<file path="src/rtl/hazard_ctrl_pkg.sv">
// Shared definitions for the pipeline hazard controller.
package hazard_ctrl_pkg;

    typedef enum logic [1:0] {
        RUN   = 2'd0,
        MWAIT = 2'd1,
        HALT  = 2'd2
    } state_t;

endpackage

</file>
<file path="src/rtl/hazard_ctrl_if.sv">
// Hazard inputs from the pipeline and the register-control outputs it receives back.
interface hazard_ctrl_if #(
    parameter int CNT_W = 32
);

    logic [4:0]       Rs1D;
    logic [4:0]       Rs2D;
    logic [1:0]       RegReadD;
    logic [4:0]       RdE;
    logic [2:0]       RegWriteE;
    logic             MemToRegE;
    logic             JalD;
    logic             BranchTakenE;
    logic             JalrE;
    logic             MemReqM;
    logic             dmem_ready;

    logic             StallPC;
    logic             IFID_en;
    logic             IFID_clear;
    logic             IDEX_en;
    logic             IDEX_clear;
    logic             EXMEM_en;
    logic             halted;
    logic [CNT_W-1:0] stall_cnt;
    logic [CNT_W-1:0] flush_cnt;

    modport master (
        output Rs1D, Rs2D, RegReadD, RdE, RegWriteE, MemToRegE,
               JalD, BranchTakenE, JalrE, MemReqM, dmem_ready,
        input  StallPC, IFID_en, IFID_clear, IDEX_en, IDEX_clear,
               EXMEM_en, halted, stall_cnt, flush_cnt
    );

    modport slave (
        input  Rs1D, Rs2D, RegReadD, RdE, RegWriteE, MemToRegE,
               JalD, BranchTakenE, JalrE, MemReqM, dmem_ready,
        output StallPC, IFID_en, IFID_clear, IDEX_en, IDEX_clear,
               EXMEM_en, halted, stall_cnt, flush_cnt
    );

endinterface

</file>
<file path="src/rtl/hazard_ctrl_sat_counter.sv">
// Saturating up-counter used for the stall and flush performance counters.
module sat_counter #(
    parameter int CNT_W = 32
) (
    input  logic             clk,
    input  logic             rst_n,
    input  logic             inc,
    output logic [CNT_W-1:0] cnt
);

    localparam logic [CNT_W-1:0] ONE = {{(CNT_W-1){1'b0}}, 1'b1};

    always_ff @(posedge clk or negedge rst_n) begin
        if (!rst_n) begin
            cnt <= '0;
        end else if (inc && (cnt != '1)) begin
            cnt <= cnt + ONE;
        end
    end

endmodule

</file>
<file path="src/rtl/hazard_ctrl.sv">
// Pipeline hazard/stall controller: load-use bubbles, control-flow squashes,
// dmem-wait freezes with timeout halt, and saturating stall/flush counters.
module hazard_ctrl
    import hazard_ctrl_pkg::*;
#(
    parameter int TIMEOUT = 64,
    parameter int CNT_W   = 32
) (
    input logic         clk,
    input logic         rst_n,
    hazard_ctrl_if.slave hz
);

    localparam int             WW   = $clog2(TIMEOUT) + 1;
    localparam logic [WW-1:0]  WLIM = WW'(TIMEOUT - 1);
    localparam logic [WW-1:0]  WONE = WW'(1);

    state_t        state;
    logic [WW-1:0] wcnt;
    logic          lu;
    logic          mw;
    logic          ctl;
    logic          stall_inc;
    logic          flush_inc;

    always_comb begin
        lu  = hz.MemToRegE && (|hz.RegWriteE) && (hz.RdE != 5'd0) &&
              ((hz.RegReadD[1] && (hz.Rs1D == hz.RdE)) ||
               (hz.RegReadD[0] && (hz.Rs2D == hz.RdE)));
        mw  = hz.MemReqM && !hz.dmem_ready;
        ctl = hz.BranchTakenE || hz.JalrE;

        hz.StallPC    = 1'b0;
        hz.IFID_en    = 1'b1;
        hz.IFID_clear = 1'b0;
        hz.IDEX_en    = 1'b1;
        hz.IDEX_clear = 1'b0;
        hz.EXMEM_en   = 1'b1;
        hz.halted     = (state == HALT);

        // Highest-priority condition wins; a dmem wait masks any pending ctl/lu until release.
        if (!rst_n) begin
            hz.IFID_clear = 1'b1;
            hz.IDEX_clear = 1'b1;
        end else if ((state == HALT) || mw) begin
            hz.StallPC  = 1'b1;
            hz.IFID_en  = 1'b0;
            hz.IDEX_en  = 1'b0;
            hz.EXMEM_en = 1'b0;
        end else if (ctl) begin
            hz.IFID_clear = 1'b1;
            hz.IDEX_clear = 1'b1;
        end else if (lu) begin
            hz.StallPC    = 1'b1;
            hz.IFID_en    = 1'b0;
            hz.IDEX_clear = 1'b1;
        end else if (hz.JalD) begin
            hz.IFID_clear = 1'b1;
        end

        stall_inc = rst_n && (hz.StallPC || !hz.IDEX_en);
        flush_inc = rst_n && (hz.IFID_clear || hz.IDEX_clear);
    end

    // wcnt counts consecutive wait cycles including the one that left RUN.
    always_ff @(posedge clk or negedge rst_n) begin
        if (!rst_n) begin
            state <= RUN;
            wcnt  <= '0;
        end else begin
            case (state)
                RUN: begin
                    if (mw) begin
                        state <= MWAIT;
                        wcnt  <= WONE;
                    end
                end
                MWAIT: begin
                    if (!mw) begin
                        state <= RUN;
                        wcnt  <= '0;
                    end else if (wcnt == WLIM) begin
                        state <= HALT;
                    end else begin
                        wcnt <= wcnt + WONE;
                    end
                end
                HALT: begin
                    state <= HALT;
                end
                default: begin
                    state <= RUN;
                    wcnt  <= '0;
                end
            endcase
        end
    end

    sat_counter #(.CNT_W(CNT_W)) u_stall_cnt (
        .clk   (clk),
        .rst_n (rst_n),
        .inc   (stall_inc),
        .cnt   (hz.stall_cnt)
    );

    sat_counter #(.CNT_W(CNT_W)) u_flush_cnt (
        .clk   (clk),
        .rst_n (rst_n),
        .inc   (flush_inc),
        .cnt   (hz.flush_cnt)
    );

endmodule

</file>
<file path="src/flat_wrapper.sv">
// flat-port wrapper written by rule: the top's interface ports become plain ports
module hazard_ctrl_flat import hazard_ctrl_pkg::*;
#(
    parameter int TIMEOUT = 64,
    parameter int CNT_W   = 32
)
  (clk, rst_n, hz_Rs1D, hz_Rs2D, hz_RegReadD, hz_RdE, hz_RegWriteE, hz_MemToRegE, hz_JalD, hz_BranchTakenE, hz_JalrE, hz_MemReqM, hz_dmem_ready, hz_StallPC, hz_IFID_en, hz_IFID_clear, hz_IDEX_en, hz_IDEX_clear, hz_EXMEM_en, hz_halted, hz_stall_cnt, hz_flush_cnt);
  hazard_ctrl_if #(.CNT_W(CNT_W)) hz_i ();
  input logic clk;
  input logic rst_n;
  input wire logic [$bits(hz_i.Rs1D)-1:0] hz_Rs1D;
  input wire logic [$bits(hz_i.Rs2D)-1:0] hz_Rs2D;
  input wire logic [$bits(hz_i.RegReadD)-1:0] hz_RegReadD;
  input wire logic [$bits(hz_i.RdE)-1:0] hz_RdE;
  input wire logic [$bits(hz_i.RegWriteE)-1:0] hz_RegWriteE;
  input wire logic [$bits(hz_i.MemToRegE)-1:0] hz_MemToRegE;
  input wire logic [$bits(hz_i.JalD)-1:0] hz_JalD;
  input wire logic [$bits(hz_i.BranchTakenE)-1:0] hz_BranchTakenE;
  input wire logic [$bits(hz_i.JalrE)-1:0] hz_JalrE;
  input wire logic [$bits(hz_i.MemReqM)-1:0] hz_MemReqM;
  input wire logic [$bits(hz_i.dmem_ready)-1:0] hz_dmem_ready;
  output wire logic [$bits(hz_i.StallPC)-1:0] hz_StallPC;
  output wire logic [$bits(hz_i.IFID_en)-1:0] hz_IFID_en;
  output wire logic [$bits(hz_i.IFID_clear)-1:0] hz_IFID_clear;
  output wire logic [$bits(hz_i.IDEX_en)-1:0] hz_IDEX_en;
  output wire logic [$bits(hz_i.IDEX_clear)-1:0] hz_IDEX_clear;
  output wire logic [$bits(hz_i.EXMEM_en)-1:0] hz_EXMEM_en;
  output wire logic [$bits(hz_i.halted)-1:0] hz_halted;
  output wire logic [$bits(hz_i.stall_cnt)-1:0] hz_stall_cnt;
  output wire logic [$bits(hz_i.flush_cnt)-1:0] hz_flush_cnt;
  assign hz_i.Rs1D = hz_Rs1D;
  assign hz_i.Rs2D = hz_Rs2D;
  assign hz_i.RegReadD = hz_RegReadD;
  assign hz_i.RdE = hz_RdE;
  assign hz_i.RegWriteE = hz_RegWriteE;
  assign hz_i.MemToRegE = hz_MemToRegE;
  assign hz_i.JalD = hz_JalD;
  assign hz_i.BranchTakenE = hz_BranchTakenE;
  assign hz_i.JalrE = hz_JalrE;
  assign hz_i.MemReqM = hz_MemReqM;
  assign hz_i.dmem_ready = hz_dmem_ready;
  assign hz_StallPC = hz_i.StallPC;
  assign hz_IFID_en = hz_i.IFID_en;
  assign hz_IFID_clear = hz_i.IFID_clear;
  assign hz_IDEX_en = hz_i.IDEX_en;
  assign hz_IDEX_clear = hz_i.IDEX_clear;
  assign hz_EXMEM_en = hz_i.EXMEM_en;
  assign hz_halted = hz_i.halted;
  assign hz_stall_cnt = hz_i.stall_cnt;
  assign hz_flush_cnt = hz_i.flush_cnt;
  hazard_ctrl #(.TIMEOUT(TIMEOUT), .CNT_W(CNT_W)) u_core (.clk(clk), .rst_n(rst_n), .hz(hz_i));
endmodule
</file>
<file path="config.mk">
export PLATFORM = ihp-sg13g2
export DESIGN_NAME = hazard_ctrl_flat
export DESIGN_NICKNAME = d
export VERILOG_FILES = /design/src/rtl/hazard_ctrl_pkg.sv /design/src/rtl/hazard_ctrl_if.sv /design/src/rtl/hazard_ctrl_sat_counter.sv /design/src/rtl/hazard_ctrl.sv /design/src/flat_wrapper.sv
export SDC_FILE = /design/constraint.sdc
export NUM_CORES = 1
export LEC_CHECK = 0
export ABC_AREA = 1
export BUFFER_PORTS_ARGS = -buffer_cell sg13g2_buf_1
export CAP_MARGIN = 40
export CORE_ASPECT_RATIO = 2
export CORE_MARGIN = 20
export CORE_UTILIZATION = 35
export DETAILED_ROUTE_END_ITERATION = 6
export PLACE_DENSITY_LB_ADDON = 0.15
export SLEW_MARGIN = 10
export SYNTH_ARGS = -nofsm -noshare
export SYNTH_HDL_FRONTEND = slang
export SYNTH_SLANG_ARGS = --single-unit
export TNS_END_PERCENT = 1
</file>
<file path="constraint.sdc">
create_clock -name clk -period 3 [get_ports clk]
set_clock_uncertainty 0.05 [all_clocks]
set_input_delay 0.15 -clock clk [delete_from_list [all_inputs] [get_ports clk]]
set_output_delay 0.15 -clock clk [all_outputs]
set_load 0.02 [all_outputs]
</file>
Word-level counts from Yosys, hierarchy flattened. Index checks and enable logic that the tools add are counted.

Register bits: 73. Latch bits: 0. Bits in writable memories: 0. Memory bits (read-only): 0. Memories kept: 0.

Add/subtract/negate cells: 3. Multiply operators: 0. Divide/modulo/power cells: 0. $lt $le $gt $ge: 0. Eq/ne operators: 10. Shift operators: 0. Multiplexer cells: 26. Bitwise gates (word level): 1. Reductions and logical operators: 22.

Operators by type and width (number): 32-bit by 1-bit adder with 32-bit output (second input constant) (2); 32-bit != test (second input constant) (2); 7-bit 2-to-1 mux (3); 7-bit one-hot mux with 3 select lines (1); 1-bit 2-to-1 mux (18); 5-bit equality test (2); 1-bit logical AND (10); 7-bit by 1-bit adder with 7-bit output (second input constant) (1); 7-bit by 6-bit equality test with 1-bit output (second input constant) (1); 2-bit 2-to-1 mux (3); 3-bit != test (second input constant) (2); 2-bit one-hot mux with 3 select lines (1); 1-bit logical OR (5); 5-bit nonzero test (1); 3-bit AND reduction (1); 3-bit OR reduction (1); 2-bit by 1-bit equality test with 1-bit output (second input constant) (1); 2-bit equality test (second input constant) (1); 1-bit zero test (2); 2-bit zero test (1); 2-bit by 1-bit != test with 1-bit output (second input constant) (1); 2-bit AND reduction (1); 1-bit inverter (1).

Longest topological paths before layout. Gate-level depths: netlist (run 1).

Depth in word-level cells: 11. Gate-level depth with buffers: 24.

Modules after synthesis. A second synthesis (run 1) with hierarchy kept.

Cells, all modules: 531. Area, all modules: 7578.7 µm².

By module, submodules not included: sat_counter (times used 2, cells each 211, area an instance 3155.2 µm²); hazard_ctrl (times used 1, cells each 109, area an instance 1268.2 µm²).

Worst setup path before layout (run 1). No wires, ideal clock.

Path type: flip-flop to flip-flop. From: reg u_core.u_flush_cnt.cnt[0]. To: reg u_core.u_flush_cnt.cnt[30]. Arrival time: 2.184 ns. Required time: 2.829 ns. Setup slack: 0.646 ns. Stages on the path, launching flop included: 14. Buffers on the path: 0. Period minus slack after synthesis: 2.354 ns. Cell sequence: dfrbpq_1 > nand2_2 > nor3_2 > nand4_1 > nor3_2 > nand4_1 > nor3_2 > nand4_1 > nor3_2 > nand4_1 > nor3_2 > nand4_1 > nor3_1 > nor2b_1.

Longest elaborated chain between the ends: 2. Elaborated cells on any way between the ends: 3. Classes of those cells: 1 x add/sub; 1 x eq/ne; 1 x reduce/logical.

Ends and longest elaborated chain: start: declaration (line hazard_ctrl_sat_counter.sv:8) `output logic [CNT_W-1:0] cnt`; start signal: assignment (line hazard_ctrl_sat_counter.sv:17) `cnt <= cnt + ONE;`; branches (longest 2 deep; another with 32-bit by 1-bit adder with 32-bit output).

Parallel ways; which one is timed is not known. A chain may end at the register's enable or synchronous reset.

Worst setup path in the final report (run 1).
From: reg u_core.u_stall_cnt.cnt[0]. To: reg u_core.u_stall_cnt.cnt[20].

Longest elaborated chain between the ends: 2. Elaborated cells on any way between the ends: 3. Classes of those cells: 1 x add/sub; 1 x eq/ne; 1 x reduce/logical.

Ends and longest elaborated chain (line): start: declaration (hazard_ctrl_sat_counter.sv:8); start signal: assignment (hazard_ctrl_sat_counter.sv:17); branches (longest 2 deep; another with 32-bit by 1-bit adder with 32-bit output).

Parallel ways; which one is timed is not known.

==> impl_results.md, run 1 <==
* Sequential area share after synthesis at 50.5%
* Hold WC Path Type: in -> async
* Tap Count at 0
* CTS tree: done
* Most used cell, CP: buf_1
* Cts bufs inserted at 17
* First-pass GRT wire length at 23.3 mm
* Detailed Place HPWL at 12.0 mm
* Tot Pwr at 2.87 mW
* Hold WS at 0.120 ns
* Placer congestion estimate at 0.576
* Net Count, Synth at 494
* Pin count of the biggest net entering global routing at 17
* Final setup vio count at 0
* P per Cell Area at 324 nW/um2
* # diodes at 0
* Synth Cell Area at 7080 um2
* Antenna violations before repair at 0
* CTS root buffer: buf_8
* # DRC at 0
* CP Class: reg -> reg
* Initial Util at 35.9%
* Layout Cells excl Fill at 620
* Worst-skew pair later-pin latency at 0.29 ns
* Routed vias at 3386
* Max-fanout violation count at 1
* Number of DRC markers in iteration 0 at 131
* Layout net count at 643
* Syn Inst Count at 466
* Critical path arrival at 2.89 ns
* Chip Width at 141 um
* Netlist cell types at 25
* Syn avg cell area at 15.2 um2
* Most common cell after layout, fill and taps aside: buf_1
* Die footprint at 33900 um2
* Row count at 52
* YS warnings at 1
* Clock-pin slew on the worst setup and hold paths at 0.03 ns
* Minimum clock period at 2.78 ns
* CP Buf/Inv Count at 14
* Cells after DPL at 582
* Failing checks: max-fanout violations
* Post-CTS Hold Buffers at 0
* Critical Path Start Type: flop
* Total routed wirelength at 15.2 mm
* Worst-margin pin slew at 0.429 ns
* Gr usage total at 6.29%
* Area after DPL at 7950 um2
* Delay-heaviest family, CP: simple AND/OR/NAND/NOR gates
* # fillers at 1196
* PortBufs at 98
* Wirelength per Cell at 24.5 um
* Slowest cell delay on critical path at 0.22 ns
* Core area at 19700 um2
* Worst endpoint required time at 3.12 ns
* I/O Pins at 99
* Relative slew slack at 82.9%
* Final worst-path cycle share at 92.5%
* Die H at 241 um
* TritonCTS Sinks at 73
* Endpoint class of the critical path: flop
* Gr ovfl total at 0
* Final Hold Fails at 0
* Peak Freq at 0.360 GHz
* R2R setup slack at 0.22 ns
* Fin util at 44.9%
* TritonRoute pass-1 iters at 4
* Critical path peak fanout at 4
* Highest ir drop seen on vdd at 4.41 mV
* Area of the multi-input gates at 3100 um2
* Status: finished, violations left
* Vias in the first global route at 3436
* Post-Route Setup TNS at 0 ns
* CP startpoint: u_core.u_stall_cnt.cnt[0]
* Leakage at 723 nW
* Max Cap Viol at 0
* H-tree depth at 4
* Clk buf depth at 2
* Share of layout cells above drive strength 1 at 5.48%
* Most frequent cells in the layout: buf_1 (139), nand2_1 (97), dfrbpq_1 (73)
* Setup WS pre-CTS at 0.133 ns
* Final Instance Area at 8860 um2
* Fin worst setup slack at 0.225 ns
* Reg area at 3580 um2
* Worst path slowest cell: dfrbpq_1
* Vias per cell at 5.46
* Reg2reg start: u_core.u_stall_cnt.cnt[0]
* P&R area growth vs syn at 25.2%
* Max-slew violation count at 0
* Final ANT Viol Nets at 0
* Synthesized flop and latch total at 73
==> final cells by class <==
cell class / count / share of cell area, %
clock inverter: 7 / 0.430
multi-input combinational: 322 / 35.0
inverter: 58 / 3.58
timing repair buffer: 143 / 12.1
clock buffer: 17 / 8.46
sequential: 73 / 40.4
==> path summary, 6_finish.rpt <==
check,end,cells past startpoint
worst min-delay path,u_core.u_stall_cnt.cnt[26],1
min in group clk,u_core.wcnt[6],5
worst min register to register,u_core.wcnt[6],2
worst max-delay path,u_core.u_stall_cnt.cnt[20],29
worst max register to register,u_core.u_stall_cnt.cnt[20],29
max in group asynchronous,u_core.u_flush_cnt.cnt[5],4
==> synthesized netlist by cell type (all sizes together) <==
cell type / n / area share (%)
and2: 1 / 0.13
nor2b: 11 / 1.4
o21ai: 14 / 1.8
nor4: 2 / 0.31
xnor2: 41 / 8.4
a221oi: 1 / 0.21
nor2: 37 / 3.8
inv: 58 / 4.5
nand2b: 6 / 0.77
a22oi: 3 / 0.46
nand4: 15 / 2.3
nand3b: 1 / 0.18
buf: 13 / 1.4
nand2: 100 / 10
dfrbpq: 73 / 51
nor3: 17 / 2.7
xor2: 16 / 3.3
mux2: 1 / 0.26
a21oi: 17 / 2.2
nand3: 38 / 4.9
and4: 1 / 0.21
==> where the power goes <==
part	switching [mW]	internal (mW)	total, mW
clock	0.338	0.804	1.14
sequential	0.0496	1.41	1.46
combinational	0.166	0.102	0.268
total	0.554	2.32	2.87
==> cell families after synthesis <==
group | share of synthesized area [%]
flops | 50.5
simple gates | 27.0
xor+xnor | 11.7
buf+inv | 5.90
mux | 0.256
compound gates | 4.64
==> registers in the layout (all words and copies together), names as in the netlist <==
register                cells
u_core.wcnt                 7
u_core.u_flush_cnt.cnt     32
u_core.u_stall_cnt.cnt     32
u_core.state                2
==> layer usage <==
layer / global-route usage [%] / wire [um] / up-vias
Metal5: 0 / 0 / -
Metal4: 0.0138 / 244 / 0
Metal3: 9.74 / 6740 / 46
Metal2: 16.1 / 8210 / 1481
Metal1: - / - / 1859
==> repair_timing <==
item                       in CTS  in global routing
setup endpoints to repair       0                 21
setup buffers                   0                 14
resized for setup               0                  6
No activity file was read; power rests on OpenSTA's default activity.
==> run 2: changes to the inputs <==
ABC_AREA = unset   (was 1)
==> run 2 against run 1 <==
Effect of this change:
- the flow still finishes with violations (max-fanout violations)
- die area is 1.3% lower
- setup slack better by 0.82 ns
- critical path depth is 21 lower
- register-to-register slack better by 0.99 ns
- combinational power is 25% lower
- count of clock-buffer cells in the layout stayed put
- critical endpoint is now hz_StallPC
==> impl_results.md, run 2 <==
* Die H at 239 um
* Detailed Place HPWL at 11.6 mm
* Net Count, Synth at 408
* # DRC at 0
* Post-CTS Hold Buffers at 0
* Clk buf depth at 2
* P&R area growth vs syn at 21.4%
* CTS root buffer: buf_8
* Post-synth top area cell: dfrbpq_1
* Worst-margin pin slew at 0.555 ns
* XOR/XNOR Fraction of Synth Area at 13.6%
* Setup Buffers After CTS at 0
* Synth top cells by count: dfrbpq_1 (73), xnor2_1 (42), nand2_1 (27)
* Wirelength per Cell at 28.6 um
* Vias in the first global route at 3168
* Worst-skew pair later-pin latency at 0.30 ns
* Mux cell area share after synthesis at 1.30%
* Final setup vio count at 0
* Share of layout cells above drive strength 1 at 5.14%
* Relative slew slack at 77.9%
* P per Cell Area at 331 nW/um2
* Pin count of the biggest net entering global routing at 17
* Tap Count at 0
* Final Instance Area at 8440 um2
* Gr usage total at 6.17%
* Syn avg cell area at 18.3 um2
* Area after DPL at 7650 um2
* Layout net count at 529
* Critical path arrival at 1.76 ns
* # diodes at 0
* First-pass GRT wire length at 22.3 mm
* Total routed wirelength at 14.5 mm
* Chip Width at 140 um
* Die footprint at 33400 um2
* Simple-gate area share of the yosys netlist at 25.0%
* Final ANT Viol Nets at 0
* Clock-pin slew on the worst setup and hold paths at 0.03 ns
* Yosys top cell area share at 51.4%
* Max-slew violation count at 0
* Commonest register cell after synthesis: dfrbpq_1
* Max-fanout violation count at 1
* Synth Cell Area at 6950 um2
* Post-Route Setup TNS at 0 ns
* Cell with the most instances after synthesis: dfrbpq_1
* Row count at 52
* Critical Path Start Type: flop
* Most common cell after layout, fill and taps aside: buf_1
* Peak Freq at 0.511 GHz
* Cts bufs inserted at 17
* Final worst-path cycle share at 65.2%
* TritonCTS Sinks at 73
* Fin worst setup slack at 1.04 ns
* Area of the multi-input gates at 3130 um2
* Failing checks: max-fanout violations
* Post-synthesis compound-gate area fraction at 5.19%
* PortBufs at 98
* CTS tree: done
* Highest ir drop seen on vdd at 3.45 mV
* H-tree depth at 4
* Final Hold Fails at 0
* Core area at 19500 um2
* Vias per cell at 6.12
* Initial Util at 35.6%
* Synthesized flop and latch total at 73
* Setup WS pre-CTS at 1.05 ns
* Sequential area share after synthesis at 51.4%
* Critical path peak fanout at 8
* Routed vias at 3095
* Status: finished, violations left
* Syn Inst Count at 380
* Max Cap Viol at 0
* Biggest regs: u_core.u_flush_cnt.cnt (32), u_core.u_stall_cnt.cnt (32), u_core.wcnt (7)
* # fillers at 1201
* YS warnings at 1
* Antenna violations before repair at 0
* I/O Pins at 99
* Placer congestion estimate at 0.563
* Gr ovfl total at 0
* Endpoint class of the critical path: output port
* RSZ-0062 raised after global routing: no
* Hold WC Path Type: in -> async
* Number of DRC markers in iteration 0 at 176
* TritonRoute pass-1 iters at 4
* CTS resizes at 0
* Top cells by area, synth: dfrbpq_1 (51%), xnor2_1 (8.8%), xor2_1 (4.8%), nand4_1 (3.9%), nand3_1 (3.1%)
* Largest family of logic cells by synthesized area: simple AND/OR/NAND/NOR gates
* Netlist cell types at 32
* Leakage at 733 nW
* Most frequent cells in the layout: buf_1 (115), dfrbpq_1 (73), xnor2_1 (42)
* CP Class: reg -> out
* Reg area at 3580 um2
* Worst endpoint required time at 2.80 ns
* Minimum clock period at 1.96 ns
## run 2: cell families (layout without fill, tap and decap cells)
family | after synthesis | after routing
AND/OR/NAND/NOR | 169 | 169
flip-flops | 73 | 73
XOR/XNOR | 65 | 65
AO/OA/AOI/OAI | 35 | 35
buffers and inverters | 33 | 159
multiplexers | 5 | 5
## run 2: metrics by stage
step / total power [mW] / std cells / hold WS [ns] / util (%)
2_1_floorplan: 1.58 / 380 / 0.197 / -
5_1_grt: 2.89 / 506 / 0.167 / 43.2
4_1_cts: 2.82 / 506 / 0.149 / 43.2
3_5_place_dp: 1.68 / 482 / 0.230 / 39.2
3_3_place_gp: 1.68 / 482 / 0.226 / 39.2
6_report: 2.80 / 506 / 0.148 / 43.2
## run 2: layout make-up
cell class | count | share of cell area [%]
clock buffers | 17 | 8.88
flip-flops and latches | 73 | 42.4
repair buffers | 115 | 9.89
inverters | 20 | 1.29
multi-input cells | 274 | 37.1
clock inverters | 7 | 0.451
## run 2: report_power, final
part / total [mW] / switching (mW) / internal (mW)
Combinational: 0.200 / 0.124 / 0.0761
Clock: 1.13 / 0.328 / 0.804
Sequential: 1.46 / 0.0588 / 1.41
## run 2: final timing paths
path,from,end,slack [ns],cells past startpoint
min in group clk,hz_MemReqM,u_core.wcnt[0],0.18,4
max reg2reg,u_core.u_stall_cnt.cnt[0],u_core.u_stall_cnt.cnt[3],1.21,6
max in group asynchronous,rst_n,u_core.u_stall_cnt.cnt[17],1.98,4
max,u_core.state[0],hz_StallPC,1.04,8
min reg2reg,u_core.u_flush_cnt.cnt[14],u_core.u_flush_cnt.cnt[14],0.23,1
min,rst_n,u_core.u_stall_cnt.cnt[26],0.15,1
## run 2: worst max-delay path, cell delays in order, from the launching register on
cell and delay [ns]:
dfrbpq_1 0.18, nand2b_1 0.16, a21oi_1 0.21, inv_1 0.13, o21ai_1 0.10, buf_1 0.17
buf_1 0.16, buf_1 0.19, buf_1 0.16
## run 2: routing by layer
| layer | GRT usage (%) | wire [um] | up-vias |
|---|---|---|---|
| Metal1 | - | - | 1642 |
| Metal2 | 15.5 | 7380 | 1405 |
| Metal5 | 0 | 0 | - |
| Metal4 | 0 | 354 | 0 |
| Metal3 | 9.82 | 6750 | 48 |
==> run 3: changes to the inputs <==
clock period = 1.9 ns   (was 3 ns; I/O delays follow)
==> run 3 against run 2 <==
Effect of this change:
- die area did not move
- largest power group unchanged
- sequential power increased by 59%
- critical endpoint unchanged
- the flow still finishes with violations (max-fanout violations)
- register-to-register slack got worse by 0.94 ns
==> impl_results.md, run 3 (synthesized netlist as in run 2, its figures left out) <==
* Pin count of the biggest net entering global routing at 17
* Routed vias at 3166
* CP Class: reg -> out
* Path depth of the worst reg2reg path at 6
* Biggest regs: u_core.u_flush_cnt.cnt (32), u_core.u_stall_cnt.cnt (32), u_core.wcnt (7)
* H-tree depth at 4
* CP endpoint: hz_StallPC
* WL Metal4 at 160 um
* Vias per cell at 6.12
* Critical path peak fanout at 8
* Most used cell, CP: buf_1
* Worst-margin pin slew at 0.255 ns
* Hold WC Path Type: in -> reg
* Highest ir drop seen on vdd at 6.20 mV
* Vias in the first global route at 3290
* Critical path arrival at 1.56 ns
* Max-fanout violation count at 1
* CTS resizes at 0
* Clock-pin slew on the worst setup and hold paths at 0.03 ns
* Gr ovfl total at 0
* Final setup vio count at 0
* Total routed wirelength at 15.2 mm
* Number of DRC markers in iteration 0 at 179
* CTS tree: done
* Most frequent cells in the layout: buf_1 (126), dfrbpq_1 (73), xnor2_1 (42)
* Critical Path Start Type: flop
* Most common cell after layout, fill and taps aside: buf_1
* Layout net count at 540
* TritonCTS Sinks at 73
* First-pass GRT wire length at 23.7 mm
* Final ANT Viol Nets at 0
* Status: finished, violations left
* Worst path depth at 6
* Worst endpoint required time at 1.75 ns
* Tap Count at 0
* CTS root buffer: buf_8
* Share of layout cells above drive strength 1 at 5.03%
* Cts bufs inserted at 17
* Max Cap Viol at 0
* Max-slew violation count at 0
* Core area at 19500 um2
* Clk buf depth at 2
* Post-CTS Hold Buffers at 0
* GR peak layer: Metal2
* Chip Width at 140 um
* RSZ-0062 raised after global routing: no
* Relative slew slack at 89.8%
* Metal3 WL at 6.85 mm
* TritonRoute pass-1 iters at 4
* Antenna violations before repair at 0
* Hold WS at 0.118 ns
* Routed Metal2 length at 8.20 mm
* Leakage at 727 nW
* Delay-heaviest family, CP: buffers and inverters
* Die footprint at 33400 um2
* Post-Route Setup TNS at 0 ns
* Row count at 52
* Die H at 239 um
* GR Metal2 Demand/Resource at 16.9%
* Failing checks: max-fanout violations
* Wirelength per Cell at 29.4 um
* Worst r2r dst: u_core.u_flush_cnt.cnt[31]
* Placer congestion estimate at 0.553
* Metal4 usage at 0%
* Endpoint class of the critical path: output port
* Final worst-path cycle share at 89.5%
* # diodes at 0
* Gr usage total at 6.51%
* Crit-path cells: nand2b_1, a21oi_1, inv_1, o21ai_1, buf_1, buf_1
* CP startpoint: u_core.state[1]
* Slowest cell delay on critical path at 0.24 ns
* Worst path slowest cell: a21oi_1
* P per Cell Area at 520 nW/um2
* Setup Buffers After CTS at 0
* CP Buf/Inv Count at 3
* Minimum clock period at 1.70 ns
* R2R setup slack at 0.27 ns
* P&R area growth vs syn at 22.5%
* # DRC at 0
* I/O Pins at 99
* Peak Freq at 0.588 GHz
* Reg2reg start: u_core.u_flush_cnt.cnt[11]
* Final Hold Fails at 0
* Metal3 Use GR at 9.94%
* Worst-skew pair later-pin latency at 0.30 ns
* Initial Util at 35.6%
* Detailed Place HPWL at 12.3 mm
* PortBufs at 98
[run 3: cell types whose count changed in the layout (fill, tap and decap cells not counted)]
| cell | before | now |
|---|---|---|
| buf_1 | 115 | 126 |
[run 3: final cells by class]
type / count / area [um2]
Clock inverter: 7 / 38.1
Inverter: 20 / 109
Multi-Input combinational cell: 274 / 3130
Sequential cell: 73 / 3580
Fill cell: 1198 / 11000
Clock buffer: 17 / 749
Timing Repair Buffer: 126 / 914
[run 3: worst min-delay path by stage]
stage	startpoint	to	slack, ns	cells after the start
floorplan	rst_n	u_core.state[0]	0.14	0
global placement	u_core.u_flush_cnt.cnt[10]	u_core.u_flush_cnt.cnt[10]	0.23	1
detailed placement	u_core.u_flush_cnt.cnt[14]	u_core.u_flush_cnt.cnt[14]	0.23	1
CTS	hz_MemReqM	u_core.wcnt[0]	0.11	4
global route	hz_MemReqM	u_core.wcnt[0]	0.13	4
finish	hz_MemReqM	u_core.wcnt[0]	0.12	4
[run 3: routing by layer]
metal | vias to the layer above | share of wire, %
Metal1 | 1668 | -
Metal2 | 1451 | 54
Metal3 | 45 | 45
Metal4 | 2 | 1.1
Metal5 | - | 0.033
[run 3: metrics by stage]
| stage | std cells | setup WS, ns | utilization [%] | power (mW) | cell area (um2) |
|---|---|---|---|---|---|
| floorplan | 380 | 0.445 | - | 2.50 | 6950 |
| global placement | 493 | 0.258 | 39.6 | 2.66 | 7730 |
| detailed placement | 493 | 0.254 | 39.6 | 2.67 | 7730 |
| CTS | 517 | 0.175 | 43.6 | 4.47 | 8520 |
| global route | 517 | 0.0181 | 43.6 | 4.58 | 8520 |
| finish | 517 | 0.199 | 43.6 | 4.43 | 8520 |
[run 3: worst register-to-register path, delay by kind of cell, from the launching register on]
family	cells	stage delay, ns
AND/OR/NAND/NOR	5	1.13
AO/OA/AOI/OAI	1	0.11
flip-flops	1	0.23
[run 3: power breakdown]
part / switching (mW) / total (mW) / internal (mW)
Combinational: 0.200 / 0.322 / 0.122
Sequential: 0.0995 / 2.32 / 2.22
Clock: 0.520 / 1.79 / 1.27
Total: 0.820 / 4.43 / 3.61
